This run uses the ASAP7 PDK with modified .lib files. The gates' delay, capacitance and power values were changed, so the results differ from those of the original ASAP7. The other PDK files (.lef, .gds, wire RC) are unchanged.

## src/rtl/sort_pkg.sv

```systemverilog
// sort_pkg: types and default sizes shared by the bitonic sort pipeline
// stages.
//   WIDTH   - default element width in bits
//   INDEX   - default number of elements per frame (a power of two)
//   IDX_W   - width of an element pointer
//   elem_t  - one element
//   frame_t - one complete frame, element 0 first
package sort_pkg;

    localparam int WIDTH = 8;
    localparam int INDEX = 8;
    localparam int IDX_W = $clog2(INDEX);

    typedef logic [WIDTH-1:0] elem_t;
    typedef elem_t [0:INDEX-1] frame_t;

endpackage

```

## src/rtl/sort_frame_buf.sv

```systemverilog
// sort_frame_buf: two-entry ping-pong frame store. It holds whole frames and
// tracks which entry is written next, which entry is being read, and how many
// entries are occupied.
// Ports:
//   clk_i       clock
//   rst_ni      synchronous active-low reset (clears pointers and storage)
//   wr_en_i     store wr_data_i into the write entry this cycle
//   wr_data_i   frame to store
//   rd_done_i   the read entry has been fully consumed this cycle
//   rd_idx_i    element pointer into the read entry
//   rd_data_o   element rd_idx_i of the read entry
//   fill_o      occupied entries, 0..2
module sort_frame_buf
    import sort_pkg::*;
#(
    parameter int width = WIDTH,
    parameter int index = INDEX,
    localparam int IW = $clog2(index)
) (
    input  logic             clk_i,
    input  logic             rst_ni,
    input  logic             wr_en_i,
    input  logic [width-1:0] wr_data_i [0:index-1],
    input  logic             rd_done_i,
    input  logic [IW-1:0]    rd_idx_i,
    output logic [width-1:0] rd_data_o,
    output logic [1:0]       fill_o
);

    logic [width-1:0] buf_q [0:1][0:index-1];
    logic             wr_sel_q, wr_sel_d;
    logic             rd_sel_q, rd_sel_d;
    logic [1:0]       fill_q, fill_d;

    always_comb begin
        wr_sel_d = wr_sel_q ^ wr_en_i;
        rd_sel_d = rd_sel_q ^ rd_done_i;
        fill_d   = fill_q;
        // A write and a completed read in the same cycle leave the count as is.
        case ({wr_en_i, rd_done_i})
            2'b10:   fill_d = fill_q + 2'd1;
            2'b01:   fill_d = fill_q - 2'd1;
            default: fill_d = fill_q;
        endcase
    end

    always_ff @(posedge clk_i) begin
        if (!rst_ni) begin
            wr_sel_q <= 1'b0;
            rd_sel_q <= 1'b0;
            fill_q   <= 2'd0;
            for (int b = 0; b < 2; b++) begin
                for (int e = 0; e < index; e++) begin
                    buf_q[b][e] <= '0;
                end
            end
        end else begin
            wr_sel_q <= wr_sel_d;
            rd_sel_q <= rd_sel_d;
            fill_q   <= fill_d;
            if (wr_en_i) begin
                for (int e = 0; e < index; e++) begin
                    buf_q[wr_sel_q][e] <= wr_data_i[e];
                end
            end
        end
    end

    assign rd_data_o = buf_q[rd_sel_q][rd_idx_i];
    assign fill_o    = fill_q;

endmodule

```

## src/rtl/sort_unload.sv

```systemverilog
// sort_unload: output stage of the bitonic sort pipeline. Captures each
// sorted frame from the last merge stage into a two-frame ping-pong store and
// streams it out one element per cycle on a valid/ready interface.
// Ports:
//   clk          clock
//   rst          synchronous active-low reset
//   in_valid     in_data holds a completed sorted frame (one-cycle flag)
//   in_data      sorted frame, element 0 = smallest
//   out_valid    out_data holds a valid element
//   out_ready    consumer accepts the element this cycle
//   out_data     current element
//   out_last     current element is the final element of its frame
//   overflow     sticky: a frame arrived with both buffers full and was dropped
//   frames_done  count of fully emitted frames, wraps
module sort_unload
    import sort_pkg::*;
#(
    parameter int width     = WIDTH,
    parameter int index     = INDEX,
    parameter int cnt_width = 16,
    localparam int IW = $clog2(index)
) (
    input  logic                 clk,
    input  logic                 rst,
    input  logic                 in_valid,
    input  logic [width-1:0]     in_data [0:index-1],
    output logic                 out_valid,
    input  logic                 out_ready,
    output logic [width-1:0]     out_data,
    output logic                 out_last,
    output logic                 overflow,
    output logic [cnt_width-1:0] frames_done
);

    logic [IW-1:0]        elem_idx_q, elem_idx_d;
    logic                 overflow_q, overflow_d;
    logic [cnt_width-1:0] frames_done_q, frames_done_d;
    logic [1:0]           fill;
    logic                 at_last;
    logic                 pop;
    logic                 last_pop;
    logic                 capture;
    logic                 drop;

    // Outputs depend only on registered state, never on in_*.
    assign out_valid = (fill != 2'd0);
    assign at_last   = (elem_idx_q == IW'(index - 1));
    assign out_last  = out_valid && at_last;
    assign pop       = out_valid && out_ready;
    assign last_pop  = pop && at_last;
    // A full store can still accept when the frame being read frees its
    // buffer on this same edge.
    assign capture   = in_valid && ((fill != 2'd2) || last_pop);
    assign drop      = in_valid && !capture;

    sort_frame_buf #(
        .width (width),
        .index (index)
    ) u_buf (
        .clk_i     (clk),
        .rst_ni    (rst),
        .wr_en_i   (capture),
        .wr_data_i (in_data),
        .rd_done_i (last_pop),
        .rd_idx_i  (elem_idx_q),
        .rd_data_o (out_data),
        .fill_o    (fill)
    );

    always_comb begin
        elem_idx_d    = elem_idx_q;
        overflow_d    = overflow_q | drop;
        frames_done_d = frames_done_q;
        if (pop) begin
            elem_idx_d = at_last ? '0 : elem_idx_q + IW'(1);
        end
        if (last_pop) begin
            frames_done_d = frames_done_q + cnt_width'(1);
        end
    end

    always_ff @(posedge clk) begin
        if (!rst) begin
            elem_idx_q    <= '0;
            overflow_q    <= 1'b0;
            frames_done_q <= '0;
        end else begin
            elem_idx_q    <= elem_idx_d;
            overflow_q    <= overflow_d;
            frames_done_q <= frames_done_d;
        end
    end

    assign overflow    = overflow_q;
    assign frames_done = frames_done_q;

endmodule

```

## config.mk

```make
export PLATFORM = asap7
export DESIGN_NAME = sort_unload
export DESIGN_NICKNAME = d
export VERILOG_FILES = /design/src/rtl/sort_pkg.sv /design/src/rtl/sort_frame_buf.sv /design/src/rtl/sort_unload.sv
export SDC_FILE = /design/constraint.sdc
export NUM_CORES = 1
export LEC_CHECK = 0
export BUFFER_PORTS_ARGS = -buffer_cell BUFx2_ASAP7_75t_R
export CORE_MARGIN = 1
export CORE_UTILIZATION = 35
export CORNER = TC
export DETAILED_ROUTE_END_ITERATION = 6
export SLEW_MARGIN = 20
export SYNTH_ARGS = -nofsm -noshare
export SYNTH_HDL_FRONTEND = slang
export SYNTH_SLANG_ARGS = --single-unit
export TC_NLDM_LIB_FILES = /design/modified/asap7sc7p5t_AO_RVT_TT_nldm_211120.lib /design/modified/asap7sc7p5t_INVBUF_RVT_TT_nldm_220122.lib /design/modified/asap7sc7p5t_OA_RVT_TT_nldm_211120.lib /design/modified/asap7sc7p5t_SIMPLE_RVT_TT_nldm_211120.lib /design/modified/asap7sc7p5t_SEQ_RVT_TT_nldm_220123.lib
```

## constraint.sdc

```tcl
# times in ps, capacitances in fF
create_clock -name clk -period 565 [get_ports clk]
set_clock_uncertainty 20 [all_clocks]
set_input_delay 56.5 -clock clk [delete_from_list [all_inputs] [get_ports clk]]
set_output_delay 56.5 -clock clk [all_outputs]
set_load 0.5 [all_outputs]
```

## asap7_excerpts/config.mk

```make
# Some lines of asap7/config.mk
# A value set with ?= is a default, which the design's own settings replace.
export DONT_USE_CELLS          = *x1p*_ASAP7* *xp*_ASAP7*
export DONT_USE_CELLS          += SDF* ICG*
export PLACE_DENSITY ?= 0.60
export MIN_ROUTING_LAYER       ?= M2
export MIN_CLK_ROUTING_LAYER   ?= M4
export MAX_ROUTING_LAYER       ?= M7
```

## asap7_excerpts/tech.lef

```lef
# Some lines of asap7/lef/asap7_tech_1x_201209.lef
LAYER M1
  TYPE ROUTING ;
  DIRECTION VERTICAL ;
  PITCH 0.036 ;
  WIDTH 0.018 ;
END M1
LAYER M2
  TYPE ROUTING ;
  DIRECTION HORIZONTAL ;
  WIDTH 0.018 ;
  PITCH 0.045 0.036 ;
END M2
LAYER M3
  TYPE ROUTING ;
  DIRECTION VERTICAL ;
  PITCH 0.036 ;
  WIDTH 0.018 ;
END M3
LAYER M4
  TYPE ROUTING ;
  DIRECTION HORIZONTAL ;
  PITCH 0.048 ;
  WIDTH 0.024 ;
END M4
LAYER M5
  TYPE ROUTING ;
  DIRECTION VERTICAL ;
  PITCH 0.048 ;
  WIDTH 0.024 ;
END M5
LAYER M6
  TYPE ROUTING ;
  DIRECTION HORIZONTAL ;
  PITCH 0.064 ;
  WIDTH 0.032 ;
END M6
LAYER M7
  TYPE ROUTING ;
  DIRECTION VERTICAL ;
  PITCH 0.064 ;
  WIDTH 0.032 ;
  TYPE ROUTING ;
  DIRECTION VERTICAL ;
END M7
# Some lines of asap7/lef/asap7sc7p5t_28_R_1x_220121a.lef
SITE asap7sc7p5t
  CLASS CORE ;
  SIZE 0.054 BY 0.270 ;
END asap7sc7p5t
```

## asap7_excerpts/setRC.tcl

```tcl
# Some lines of asap7/setRC.tcl
# Resistance in kohm and capacitance in fF, per um of wire. Final timing uses extracted values instead.
set_layer_rc -layer M2 -resistance 4.62311E-02 -capacitance 1.84542E-01
set_layer_rc -layer M3 -resistance 3.63251E-02 -capacitance 1.53955E-01
set_layer_rc -layer M4 -resistance 2.03083E-02 -capacitance 1.89434E-01
set_layer_rc -layer M5 -resistance 1.93005E-02 -capacitance 1.71593E-01
set_layer_rc -layer M6 -resistance 1.18619E-02 -capacitance 1.76146E-01
set_layer_rc -layer M7 -resistance 1.25311E-02 -capacitance 1.47030E-01
set_wire_rc -signal -resistance 3.23151E-02 -capacitance 1.73323E-01
set_wire_rc -clock -resistance 5.13971E-02 -capacitance 1.44549E-01
```

## asap7_excerpts/modified/cells.lib

```liberty
/* Modified .lib (not the original ASAP7 values) */
/* Excerpt of the modified library that the flow read. Cells: for some kinds of gate, the type with
   the most total area after synthesis. Some cells of the worst setup path after synthesis are
   included. Delay tables are given for some arcs of that path, cut to the rows and columns near its
   slews and loads. The other tables are samples, cut to their first index points. All files have
   the units and conditions of the first. Everything else is left out. */
/* /design/modified/asap7sc7p5t_AO_RVT_TT_nldm_211120.lib (modified) */
library (asap7sc7p5t_AO_RVT_TT_nldm_211120) {
  delay_model : table_lookup;
  capacitive_load_unit (1,ff);
  leakage_power_unit : "1pW";
  time_unit : "1ps";
  voltage_unit : "1V";
  nom_voltage : 0.7;
  lu_table_template (delay_template_7x7_x1) {
    variable_1 : input_net_transition;
    variable_2 : total_output_net_capacitance;
  }
  power_lut_template (power_template_7x7_x1) {
    variable_1 : input_transition_time;
    variable_2 : total_output_net_capacitance;
  }
  cell (AO32x1_ASAP7_75t_R) {
    area : 0.11664;
    leakage_power () {
      value : 90.4005;
    }
    pin (Y) {
      direction : output;
      function : "(A1 * A2 * A3) + (B1 * B2)";
      max_capacitance : 46.08;
      timing () {
        related_pin : "A1";
        timing_sense : positive_unate;
        timing_type : combinational;
        cell_rise (delay_template_7x7_x1) {
          index_1 ("5, 10, 20");
          index_2 ("0.72, 1.44");
          values ( \
            "20.5607, 23.9708", \
            "21.7623, 25.2223", \
            "24.613, 28.0638" \
          );
        }
      }
      internal_power () {
        related_pin : "B2";
        when : "(!A1 * !A2 * !A3 * B1)";
        rise_power (power_template_7x7_x1) {
          index_1 ("5, 10, 20");
          index_2 ("0.72, 1.44, 2.88");
          values ( \
            "0.0513665, 0.0532295, 0.055149", \
            "0.0501045, 0.051946, 0.053914", \
            "0.048168, 0.0495435, 0.050998" \
          );
        }
      }
    }
    pin (A1) {
      direction : input;
      capacitance : 0.502399;
    }
    pin (A2) {
      direction : input;
      capacitance : 0.416872;
    }
    pin (A3) {
      direction : input;
      capacitance : 0.465327;
    }
    pin (B1) {
      direction : input;
      capacitance : 0.443051;
    }
    pin (B2) {
      direction : input;
      capacitance : 0.401133;
    }
  }
}
/* /design/modified/asap7sc7p5t_INVBUF_RVT_TT_nldm_220122.lib (modified) */
library (asap7sc7p5t_INVBUF_RVT_TT_nldm_211120) {
  lu_table_template (delay_template_7x7_x1) {
    variable_1 : input_net_transition;
    variable_2 : total_output_net_capacitance;
  }
  power_lut_template (power_template_7x7_x1) {
    variable_1 : input_transition_time;
    variable_2 : total_output_net_capacitance;
  }
  cell (BUFx2_ASAP7_75t_R) {
    area : 0.0729;
    leakage_power () {
      value : 84.5841;
    }
    pin (Y) {
      direction : output;
      function : "A";
      max_capacitance : 92.16;
    }
    pin (A) {
      direction : input;
      capacitance : 0.36331;
    }
  }
  cell (BUFx6f_ASAP7_75t_R) {
    area : 0.1458;
    pin (Y) {
      direction : output;
      function : "A";
      max_capacitance : 184.32;
      timing () {
        related_pin : "A";
        timing_sense : positive_unate;
        timing_type : combinational;
        cell_fall (delay_template_7x7_x1) {
          index_1 ("20, 40");
          index_2 ("2.88, 5.76");
          values ( \
            "15.7327, 17.3744", \
            "20.1825, 21.9057" \
          );
        }
      }
    }
    pin (A) {
      direction : input;
      capacitance : 0.817952;
    }
  }
  cell (INVx1_ASAP7_75t_R) {
    area : 0.04374;
    leakage_power () {
      value : 51.1588;
    }
    pin (Y) {
      direction : output;
      function : "!A";
      max_capacitance : 46.08;
      timing () {
        related_pin : "A";
        timing_sense : negative_unate;
        timing_type : combinational;
        cell_rise (delay_template_7x7_x1) {
          index_1 ("5, 10");
          index_2 ("0.72, 1.44, 2.88");
          values ( \
            "5.45665, 7.77459, 12.3046", \
            "6.87249, 9.17656, 13.6772" \
          );
        }
      }
      internal_power () {
        related_pin : "A";
        rise_power (power_template_7x7_x1) {
          index_1 ("5, 10");
          index_2 ("0.72, 1.44, 2.88");
          values ( \
            "0.0972608, 0.0998056, 0.101525", \
            "0.0929896, 0.0953904, 0.0961256" \
          );
        }
      }
    }
    pin (A) {
      direction : input;
      capacitance : 0.551736;
    }
  }
}
/* /design/modified/asap7sc7p5t_OA_RVT_TT_nldm_211120.lib (modified) */
library (asap7sc7p5t_OA_RVT_TT_nldm_211120) {
  lu_table_template (delay_template_7x7_x1) {
    variable_1 : input_net_transition;
    variable_2 : total_output_net_capacitance;
  }
  cell (OA211x2_ASAP7_75t_R) {
    area : 0.11664;
    leakage_power () {
      value : 172.706;
    }
    pin (Y) {
      direction : output;
      function : "(A1 * B * C) + (A2 * B * C)";
      max_capacitance : 92.16;
      timing () {
        related_pin : "A1";
        timing_sense : positive_unate;
        timing_type : combinational;
        cell_rise (delay_template_7x7_x1) {
          index_1 ("5, 10, 20");
          index_2 ("1.44, 2.88, 5.76");
          values ( \
            "18.4949, 21.4383, 26.3526", \
            "19.4855, 22.4326, 27.341", \
            "21.6615, 24.5979, 29.4918" \
          );
        }
      }
    }
    pin (A1) {
      direction : input;
      capacitance : 0.390474;
    }
    pin (A2) {
      direction : input;
      capacitance : 0.413526;
    }
    pin (B) {
      direction : input;
      capacitance : 0.31505;
    }
    pin (C) {
      direction : input;
      capacitance : 0.323563;
    }
  }
}
/* /design/modified/asap7sc7p5t_SIMPLE_RVT_TT_nldm_211120.lib (modified) */
library (asap7sc7p5t_SIMPLE_RVT_TT_nldm_211120) {
  lu_table_template (delay_template_7x7_x1) {
    variable_1 : input_net_transition;
    variable_2 : total_output_net_capacitance;
  }
  cell (AND2x2_ASAP7_75t_R) {
    area : 0.08748;
    leakage_power () {
      value : 124.322;
    }
    pin (Y) {
      direction : output;
      function : "(A * B)";
      max_capacitance : 92.16;
    }
    pin (A) {
      direction : input;
      capacitance : 0.492993;
    }
    pin (B) {
      direction : input;
      capacitance : 0.536848;
    }
  }
  cell (AND3x2_ASAP7_75t_R) {
    area : 0.10206;
    pin (Y) {
      direction : output;
      function : "(A * B * C)";
      max_capacitance : 92.16;
      timing () {
        related_pin : "C";
        timing_sense : positive_unate;
        timing_type : combinational;
        cell_rise (delay_template_7x7_x1) {
          index_1 ("20, 40");
          index_2 ("1.44, 2.88, 5.76");
          values ( \
            "33.1019, 37.5773, 45.0311", \
            "36.4726, 40.999, 48.4658" \
          );
        }
      }
    }
    pin (A) {
      direction : input;
      capacitance : 0.602267;
    }
    pin (B) {
      direction : input;
      capacitance : 0.561821;
    }
    pin (C) {
      direction : input;
      capacitance : 0.595796;
    }
  }
  cell (NAND2x1_ASAP7_75t_R) {
    area : 0.08748;
    leakage_power () {
      value : 45.6178;
    }
    pin (Y) {
      direction : output;
      function : "(!A) + (!B)";
      max_capacitance : 46.08;
      timing () {
        related_pin : "B";
        timing_sense : negative_unate;
        timing_type : combinational;
        cell_rise (delay_template_7x7_x1) {
          index_1 ("5, 10, 20");
          index_2 ("0.72, 1.44");
          values ( \
            "9.93442, 13.5495", \
            "11.9912, 15.5389", \
            "15.7039, 19.8003" \
          );
        }
      }
    }
    pin (A) {
      direction : input;
      capacitance : 0.901067;
    }
    pin (B) {
      direction : input;
      capacitance : 0.901201;
    }
  }
  cell (NOR2x1_ASAP7_75t_R) {
    area : 0.08748;
    leakage_power () {
      value : 57.444;
    }
    pin (Y) {
      direction : output;
      function : "(!A * !B)";
      max_capacitance : 46.08;
      timing () {
        related_pin : "A";
        timing_sense : negative_unate;
        timing_type : combinational;
        cell_rise (delay_template_7x7_x1) {
          index_1 ("5, 10");
          index_2 ("0.72, 1.44, 2.88");
          values ( \
            "11.2054, 14.5927, 21.2658", \
            "13.0207, 16.4348, 23.1426" \
          );
        }
      }
    }
    pin (A) {
      direction : input;
      capacitance : 0.841142;
    }
    pin (B) {
      direction : input;
      capacitance : 0.854431;
    }
  }
  cell (OR3x1_ASAP7_75t_R) {
    area : 0.08748;
    leakage_power () {
      value : 55.3204;
    }
    pin (Y) {
      direction : output;
      function : "(A) + (B) + (C)";
      max_capacitance : 46.08;
      timing () {
        related_pin : "C";
        timing_sense : positive_unate;
        timing_type : combinational;
        cell_fall (delay_template_7x7_x1) {
          index_1 ("5, 10");
          index_2 ("1.44, 2.88");
          values ( \
            "30.905, 36.7278", \
            "32.0174, 37.8486" \
          );
        }
      }
    }
    pin (A) {
      direction : input;
      capacitance : 0.514613;
    }
    pin (B) {
      direction : input;
      capacitance : 0.481164;
    }
    pin (C) {
      direction : input;
      capacitance : 0.481413;
    }
  }
  cell (OR4x1_ASAP7_75t_R) {
    area : 0.10206;
    pin (Y) {
      direction : output;
      function : "(A) + (B) + (C) + (D)";
      max_capacitance : 46.08;
      timing () {
        related_pin : "D";
        timing_sense : positive_unate;
        timing_type : combinational;
        cell_fall (delay_template_7x7_x1) {
          index_1 ("5, 10, 20");
          index_2 ("1.44, 2.88, 5.76");
          values ( \
            "39.9299, 46.3968, 57.2244", \
            "40.9079, 47.3739, 58.2051", \
            "42.7555, 49.2208, 60.0452" \
          );
        }
      }
    }
    pin (A) {
      direction : input;
      capacitance : 0.518672;
    }
    pin (B) {
      direction : input;
      capacitance : 0.480114;
    }
    pin (C) {
      direction : input;
      capacitance : 0.476566;
    }
    pin (D) {
      direction : input;
      capacitance : 0.493492;
    }
  }
  cell (XNOR2x2_ASAP7_75t_R) {
    area : 0.16038;
    leakage_power () {
      value : 149.018;
    }
    pin (Y) {
      direction : output;
      function : "(A * B) + (!A * !B)";
      max_capacitance : 92.16;
      timing () {
        related_pin : "A";
        timing_sense : positive_unate;
        timing_type : combinational;
        when : "B";
        cell_rise (delay_template_7x7_x1) {
          index_1 ("5, 10, 20");
          index_2 ("1.44, 2.88");
          values ( \
            "21.0035, 24.5481", \
            "22.1109, 25.655", \
            "24.2671, 27.7996" \
          );
        }
      }
    }
    pin (A) {
      direction : input;
      capacitance : 0.729491;
    }
    pin (B) {
      direction : input;
      capacitance : 0.705261;
    }
  }
}
/* /design/modified/asap7sc7p5t_SEQ_RVT_TT_nldm_220123.lib (modified) */
library (asap7sc7p5t_SEQ_RVT_TT_nldm_220123) {
  lu_table_template (delay_template_7x7) {
    variable_1 : input_net_transition;
    variable_2 : total_output_net_capacitance;
  }
  power_lut_template (passive_power_template_7x1) {
    variable_1 : input_transition_time;
  }
  cell (DFFHQNx1_ASAP7_75t_R) {
    area : 0.2916;
    leakage_power () {
      value : 160.816;
    }
    pin (QN) {
      direction : output;
      function : "IQN";
      max_capacitance : 46.08;
      timing () {
        related_pin : "CLK";
        timing_sense : non_unate;
        timing_type : rising_edge;
        cell_fall (delay_template_7x7) {
          index_1 ("5, 10, 20");
          index_2 ("0.72, 1.44");
          values ( \
            "55.8377, 62.2738", \
            "57.9764, 64.4108", \
            "62.0002, 68.4365" \
          );
        }
      }
    }
    pin (CLK) {
      direction : input;
      capacitance : 0.427262;
      internal_power () {
        when : "(!D * !QN)";
        fall_power (passive_power_template_7x1) {
          index_1 ("5, 10, 20");
          values ( \
            "0.430378, 0.427804, 0.423379" \
          );
        }
      }
    }
    pin (D) {
      direction : input;
      capacitance : 0.50294;
    }
    ff (IQN,IQNN) {
      clocked_on : "CLK";
      next_state : "!D";
    }
  }
}
```

Results with the modified .lib:
# Word level (Yosys, flattened, before mapping)
# Memory sizes are Yosys's and may differ from the RTL's. A register that Yosys moved wholly into a read port is not among the register bits.
# Cells that the tools add are included.
# classes
addsub,4
n_lt_le_gt_ge,1
n_eq_ne,4
n_mux,13
bitwise,4
reduce_logical,10
# op_table
operator,count
$mux 64,1
$reduce_or 64->1,1
$bmux 8 s3,1
$add 16x1->16 const B,1
$mux 8,2
$mux 1,7
$logic_and 1x1->1,5
$ge 4x4->1 const B,1
$not 3->4,1
$pmux 2 s2,1
$reduce_bool 2->1,2
$add 3x1->3 const B,1
$eq 3x3->1 const B,1
$mux 3,1
$add 2x1->2 const B,1
$eq 2x1->1 const B,1
$eq 2x2->1 const B,1
$ne 2x2->1 const B,1
$sub 2x1->2 const B,1
$xor 1x1->1,2
$logic_not 1->1,1
$logic_or 1x1->1,1
$or 1x1->1,1
# word_totals
ff_bits,24
mem_bits_rw,128
input_bits,68
out_inout_bits,27
wordCells,43
memories,1
# mem_list
memory,depth,width,rd,rd_ports_with_merged_regs,write_ports,line_no,text
u_buf.buf_q,2,64,1,1,2,sort_frame_buf.sv:30,logic [width-1:0] buf_q [0:1][0:index-1];

# Depth between registers and ports, before layout
# logic_depth
depth_word,10
depth_mapped,8
ltp_nobuf,6

# By module
# From an unflattened synthesis, not the netlist that was laid out.
# unflattened
cells_unflattened,824
hier_area_um2,106.230
# modules_own_cells
mod,n_inst,cells_each,area_per_inst_um2,seq_area_each_um2
sort_frame_buf,1,691,89.638,38.783
sort_unload,1,133,16.592,5.832

# Worst setup path after synthesis
# No wires, ideal clock.
# synth_timing
path_type,register to register
start,register elem_idx_q[1]
end,"register frames_done_q[4], in the netlist frames_done[4]"
arrival_time_ps,251.6
path_slack_ps,268.6
stages_incl_launch_ff,8
path_buffers,2
synth_period_minus_slack_ps,296.4
cell_sequence,DFFHQNx1 > BUFx6f > OR3x1 > OR4x1 > BUFx6f > OR4x1 > NAND2x1 > AND3x2
# synth_between
elab_chain_cells,2
# synth_lines
element,line_no,text
start: declaration,sort_unload.sv:35,"logic [IW-1:0] elem_idx_q, elem_idx_d;"
start signal: assignment,sort_unload.sv:88,elem_idx_q <= elem_idx_d;
$eq 3x3->1,sort_unload.sv:47,assign at_last = (elem_idx_q == IW'(index - 1));
$logic_and 1x1->1,sort_unload.sv:50,assign last_pop = pop && at_last;
end signal: assignment,sort_unload.sv:90,frames_done_q <= frames_done_d;
end: declaration,sort_unload.sv:37,"logic [cnt_width-1:0] frames_done_q, frames_done_d;"
# No other way between the ends.
# A chain may end at the register's enable or synchronous reset.

# Worst setup path in the final report
# layout_timing
start,register elem_idx_q[1]
end,output port out_data[0]
# layout_between
elab_chain_cells,4
# layout_lines
element,line_no,text
$not 3->4 (not written as such),sort_frame_buf.sv:69,assign rd_data_o = buf_q[rd_sel_q][rd_idx_i];
$bmux 8 s3,sort_frame_buf.sv:69,
$mux 8 (not written as such) (2 in a row),sort_frame_buf.sv:69,
end: declaration,sort_unload.sv:29,"output logic [width-1:0] out_data,"
# No other way between the ends. The select of a mux whose other input is x is not followed.

# The excerpt's cells in the synthesized netlist
# synth_cell_usage
cell,count,total_area_um2
DFFHQNx1,153,44.615
AO32x1,119,13.880
INVx1,167,7.305
OA211x2,45,5.249
BUFx2,68,4.957
NAND2x1,39,3.412
AND2x2,37,3.237
NOR2x1,21,1.837
XNOR2x2,7,1.123
OR3x1,11,0.962
OR4x1,9,0.919
BUFx6f,2,0.292
AND3x2,1,0.102
other types (14),125,13.982
all cells,804,101.870

# Cell delays on the worst setup path before layout
# No wires, ideal clock.
# synth_path_start
path_type,register to register
launch_clk_at_ps,0.0
# synth_arcs
cell,pins,edge_in_out,in_slew_ps,fanout,output_load_fF,arc_delay_ps
DFFHQNx1,CLK->QN,rise->fall,0.0,1,0.82,54.6
BUFx6f,A->Y,fall->fall,24.1,6,4.40,17.5
OR3x1,C->Y,fall->fall,7.4,4,1.71,32.5
OR4x1,D->Y,fall->fall,18.6,3,1.74,43.8
BUFx6f,A->Y,fall->fall,20.8,10,5.31,17.3
OR4x1,D->Y,fall->fall,8.1,2,1.45,40.6
NAND2x1,B->Y,fall->rise,19.3,1,0.60,14.7
AND3x2,C->Y,rise->rise,22.1,1,0.50,30.5
# synth_path_end
arrival_time_ps,251.6
required_time_ps,520.2
path_slack_ps,268.6

Results with the modified .lib:
==> results.md <==
* Antenna Nets Post-Route at 0
* Nature of the critical path endpoint: primary output
* Routed wire length at ~2300 um
* N_diodes at 0
* Worst Min Path Start: in_data[10]
* Ratio of final minimum period to clock period at between 70% and 80%
* Chip height at approximately 19 um
* Total congestion overflow at 0
* Final-report hold violation count at 0
* Data arrival time at the worst-slack endpoint at 345 ps
* Reported leakage power at 81.5 nW
* Critical path launch point type: register
* Number of pins with negative max-slew slack in the final report at 0
* Area of the placeable core at 285 um^2
* Total number of placement rows at 62
* Startpoint of the lowest-slack register-to-register path: elem_idx_q[1]
* Detailed-placement wirelength estimate at 1520 um
* Net count after synthesis at between 800 and 900
* Gate power share at 12.5%
* Area growth from synthesis to layout at 19.3%
* Via count of the first global-routing pass at ~7000
* Crit Path Max Fanout at 16
* Power dissipated by switching net loads at 0.196 mW
* Number of design rule violations left after detail routing at 0
* Ordered list of cells on the worst path: INVx1 > AND2x2 > AOI221x1 > OA211x2 > AOI211x1 > BUFx2
* Setup-violating endpoint count in the final report at 0
* Clock period minus final worst setup slack at 422 ps
* Largest cells by area after synthesis: DFFHQNx1_ASAP7_75t_R, AO32x1_ASAP7_75t_R, INVx1_ASAP7_75t_R, OA211x2_ASAP7_75t_R, BUFx2_ASAP7_75t_R
* Number of instances in the synthesized netlist at 804
* Clock buffer depth at 2
* Number of I/O pins at 95
* Maximum number of pins on one net before global-route repair at 68
* Combined area of all synthesized cells at 102 um^2
* CTS clock-pin slew for the worst setup and hold paths at approximately 15 ps
* Detailed router's first-iteration violation count at 219
* Cell count of the worst hold path at 3
* Hold Path Class: input port to register
* Routed vias at 7561
* Skew-Pair Late Insertion Delay at roughly 54 ps
* Seq cells post-synth at 153
* Setup repair after global routing missed its margin: no
* Fin util at 42.7%
* Deepest level of the CTS H-tree at 4
* TritonCTS Sinks at 153
* Number of buffers added by the clock tree synthesis step at 17
* Worst voltage drop across the vdd grid at 1.55 mV
* Wire length of the first global-routing pass at 3610 um
* Endpoint of the worst-slack reg-to-reg timing path: u_buf.buf_q[1][50]
* Setup tns final at 0 ps
* Placer Congestion at 0.544
* Router iterations before antenna repair at 4
* R2R depth at 5
* Routed len/inst at 2.21 um
* Area of the die at 363 um^2
* Max Clock Freq at 2370 MHz
* Count of max-cap constraint violations at 0
* Sequential-to-total area share from yosys stat at 43.8%
* Clock power share at 44.5%
* Horiz. Die Dim at between 15 and 20 um
* Average size of a mapped cell at 0.127 um^2
* Internal power at 0.433 mW
* Top cell type's share of synthesized area at 43.8%
* Switching share of power at 31.1%
* Sequential share of power at 43.0%
* Slowest cell on the critical path: DFFHQNx1_ASAP7_75t_R
* Critical setup path kind: register to primary output
* Post-CTS Setup Repair Bufs at 0
* Endpoint, Worst Hold: u_buf.buf_q[0][10]
* Result of the run: complete, no violations
* Share of post-route cells with drive strength above 1 at 33.9%
* Gates resized, CTS repair at 0
* Least-Margin Pin Slew at 217 ps
* Hold buffers post-CTS at 62
* Synth cell types at 27
* TritonCTS clock tree: done
* Setup slack of the worst register-to-register path at about 200 ps
* Synthesis Warnings at 1
* Delay of the slowest cell on the worst path at 90 ps
* Post-synthesis cell type with the largest combined area: DFFHQNx1_ASAP7_75t_R
* Relative slew slack at 32.3%
* Data required time at the worst endpoint at 489 ps
* Count of port buffers added during placement at 94
* Gr usage total at roughly 7.9%
* Nets@finish at 987
* Average via count per standard cell at 7.16
* Cell Pwr Density at 5170 mW/mm^2
* Library cell used as clock root buffer: BUFx4_ASAP7_75t_R
* Initial core utilization at 35.8%
==> final cells by class <==
cell class                      count  area [um^2]
Fill cell                        1431          163
Multi-Input combinational cell    413         44.6
Tap cell                          124         3.62
Sequential cell                   153         44.6
Inverter                          167         7.30
Clock buffer                       20         4.68
Timing Repair Buffer              167         13.2
Clock inverter                     12         3.50
==> how the worst max path moves through the flow <==
stage / startpoint / slack (ps) / end
final: elem_idx_q[1] / 143 / out_data[0]
after global routing: elem_idx_q[1] / 128 / out_data[0]
after CTS: elem_idx_q[1] / 141 / out_data[0]
after detailed placement: elem_idx_q[1] / 201 / out_data[0]
after global placement: elem_idx_q[1] / 204 / out_data[0]
after floorplan: elem_idx_q[1] / 269 / frames_done[4]
==> synth_stat cells <==
cell and count:
XNOR2x2_ASAP7_75t_R 7, INVx1_ASAP7_75t_R 167, DFFHQNx1_ASAP7_75t_R 153, AND3x1_ASAP7_75t_R 24
XNOR2x1_ASAP7_75t_R 1, AO32x1_ASAP7_75t_R 119, AOI211x1_ASAP7_75t_R 23, AO21x1_ASAP7_75t_R 41
OA21x2_ASAP7_75t_R 19, OR2x2_ASAP7_75t_R 4, AOI221x1_ASAP7_75t_R 1, AO211x2_ASAP7_75t_R 1
OA211x2_ASAP7_75t_R 45, BUFx6f_ASAP7_75t_R 2, BUFx2_ASAP7_75t_R 68, OAI21x1_ASAP7_75t_R 6
BUFx3_ASAP7_75t_R 1, NAND2x1_ASAP7_75t_R 39, AND3x2_ASAP7_75t_R 1, AND2x2_ASAP7_75t_R 37
NOR3x1_ASAP7_75t_R 1, AOI21x1_ASAP7_75t_R 1, OR3x1_ASAP7_75t_R 11, OR4x1_ASAP7_75t_R 9
XOR2x2_ASAP7_75t_R 1, AND2x4_ASAP7_75t_R 1, NOR2x1_ASAP7_75t_R 21
==> cells in the final DEF, fill, tap and decap left out, types with 16 or more instances in the layout <==
cell type and count:
AND2x2_ASAP7_75t_R 37, AND3x1_ASAP7_75t_R 24, AO21x1_ASAP7_75t_R 41, AO32x1_ASAP7_75t_R 119
AOI211x1_ASAP7_75t_R 23, BUFx10_ASAP7_75t_R 16, BUFx2_ASAP7_75t_R 158, DFFHQNx1_ASAP7_75t_R 152
INVx1_ASAP7_75t_R 167, NAND2x1_ASAP7_75t_R 39, NOR2x1_ASAP7_75t_R 21, OA211x2_ASAP7_75t_R 45
OA21x2_ASAP7_75t_R 19
==> kinds of logic (layout without fill, tap and decap cells) <==
family	after synthesis	after routing	share of synthesized area (%)
and+or+nand+nor	148	148	13.0
DFF	153	153	43.8
buffers and inverters	238	366	12.4
xor gates and xnor gates	9	9	1.43
AOI/OAI and AO/OA	256	256	29.4
==> power groups by stage <==
stage | clock network, mW | logic (mW) | registers, mW
after floorplan | 0 | 0.0532 | 0.276
after global placement | 0 | 0.0718 | 0.276
after detailed placement | 0 | 0.0714 | 0.277
after CTS | 0.283 | 0.0772 | 0.271
after global routing | 0.292 | 0.0842 | 0.271
final | 0.280 | 0.0785 | 0.270
==> metrics by stage <==
stage	hold WS [ps]	instances	total power, mW	setup slack (ps)	cell area, um^2
4_1_cts	0.263	1052	0.630	141	121
3_5_place_dp	46.7	958	0.348	201	108
3_3_place_gp	46.5	958	0.348	204	108
2_1_floorplan	42.9	804	0.329	269	102
6_report	8.11	1056	0.628	143	122
5_1_grt	4.97	1056	0.647	128	122
==> per-layer routing <==
layer  routed length [um]  share of wire (%)  track usage [%]
M2                    977                 42             18.6
M3                   1100                 47             15.3
M4                    164                7.0             2.18
M5                     92                3.9             2.40
M6                      0                  0                0
M7                      0                  0                0
==> sequential cells by signal, indices dropped and copies added (netlist names), named ones only <==
name and cells:
u_buf.rd_sel_q 1, frames_done 16, u_buf.wr_sel_q 1, u_buf.fill_o 2
elem_idx_q 3, overflow 1, u_buf.buf_q 128
==> worst max-delay path: cells and delay by family, from the launching register on <==
| kind | cells | cell delay [ps] |
|---|---|---|
| flops | 1 | 90 |
| simple gates | 1 | 63 |
| compound gates | 3 | 80 |
| buf+inv | 2 | 55 |
Power figures use the tool's default switching activity.
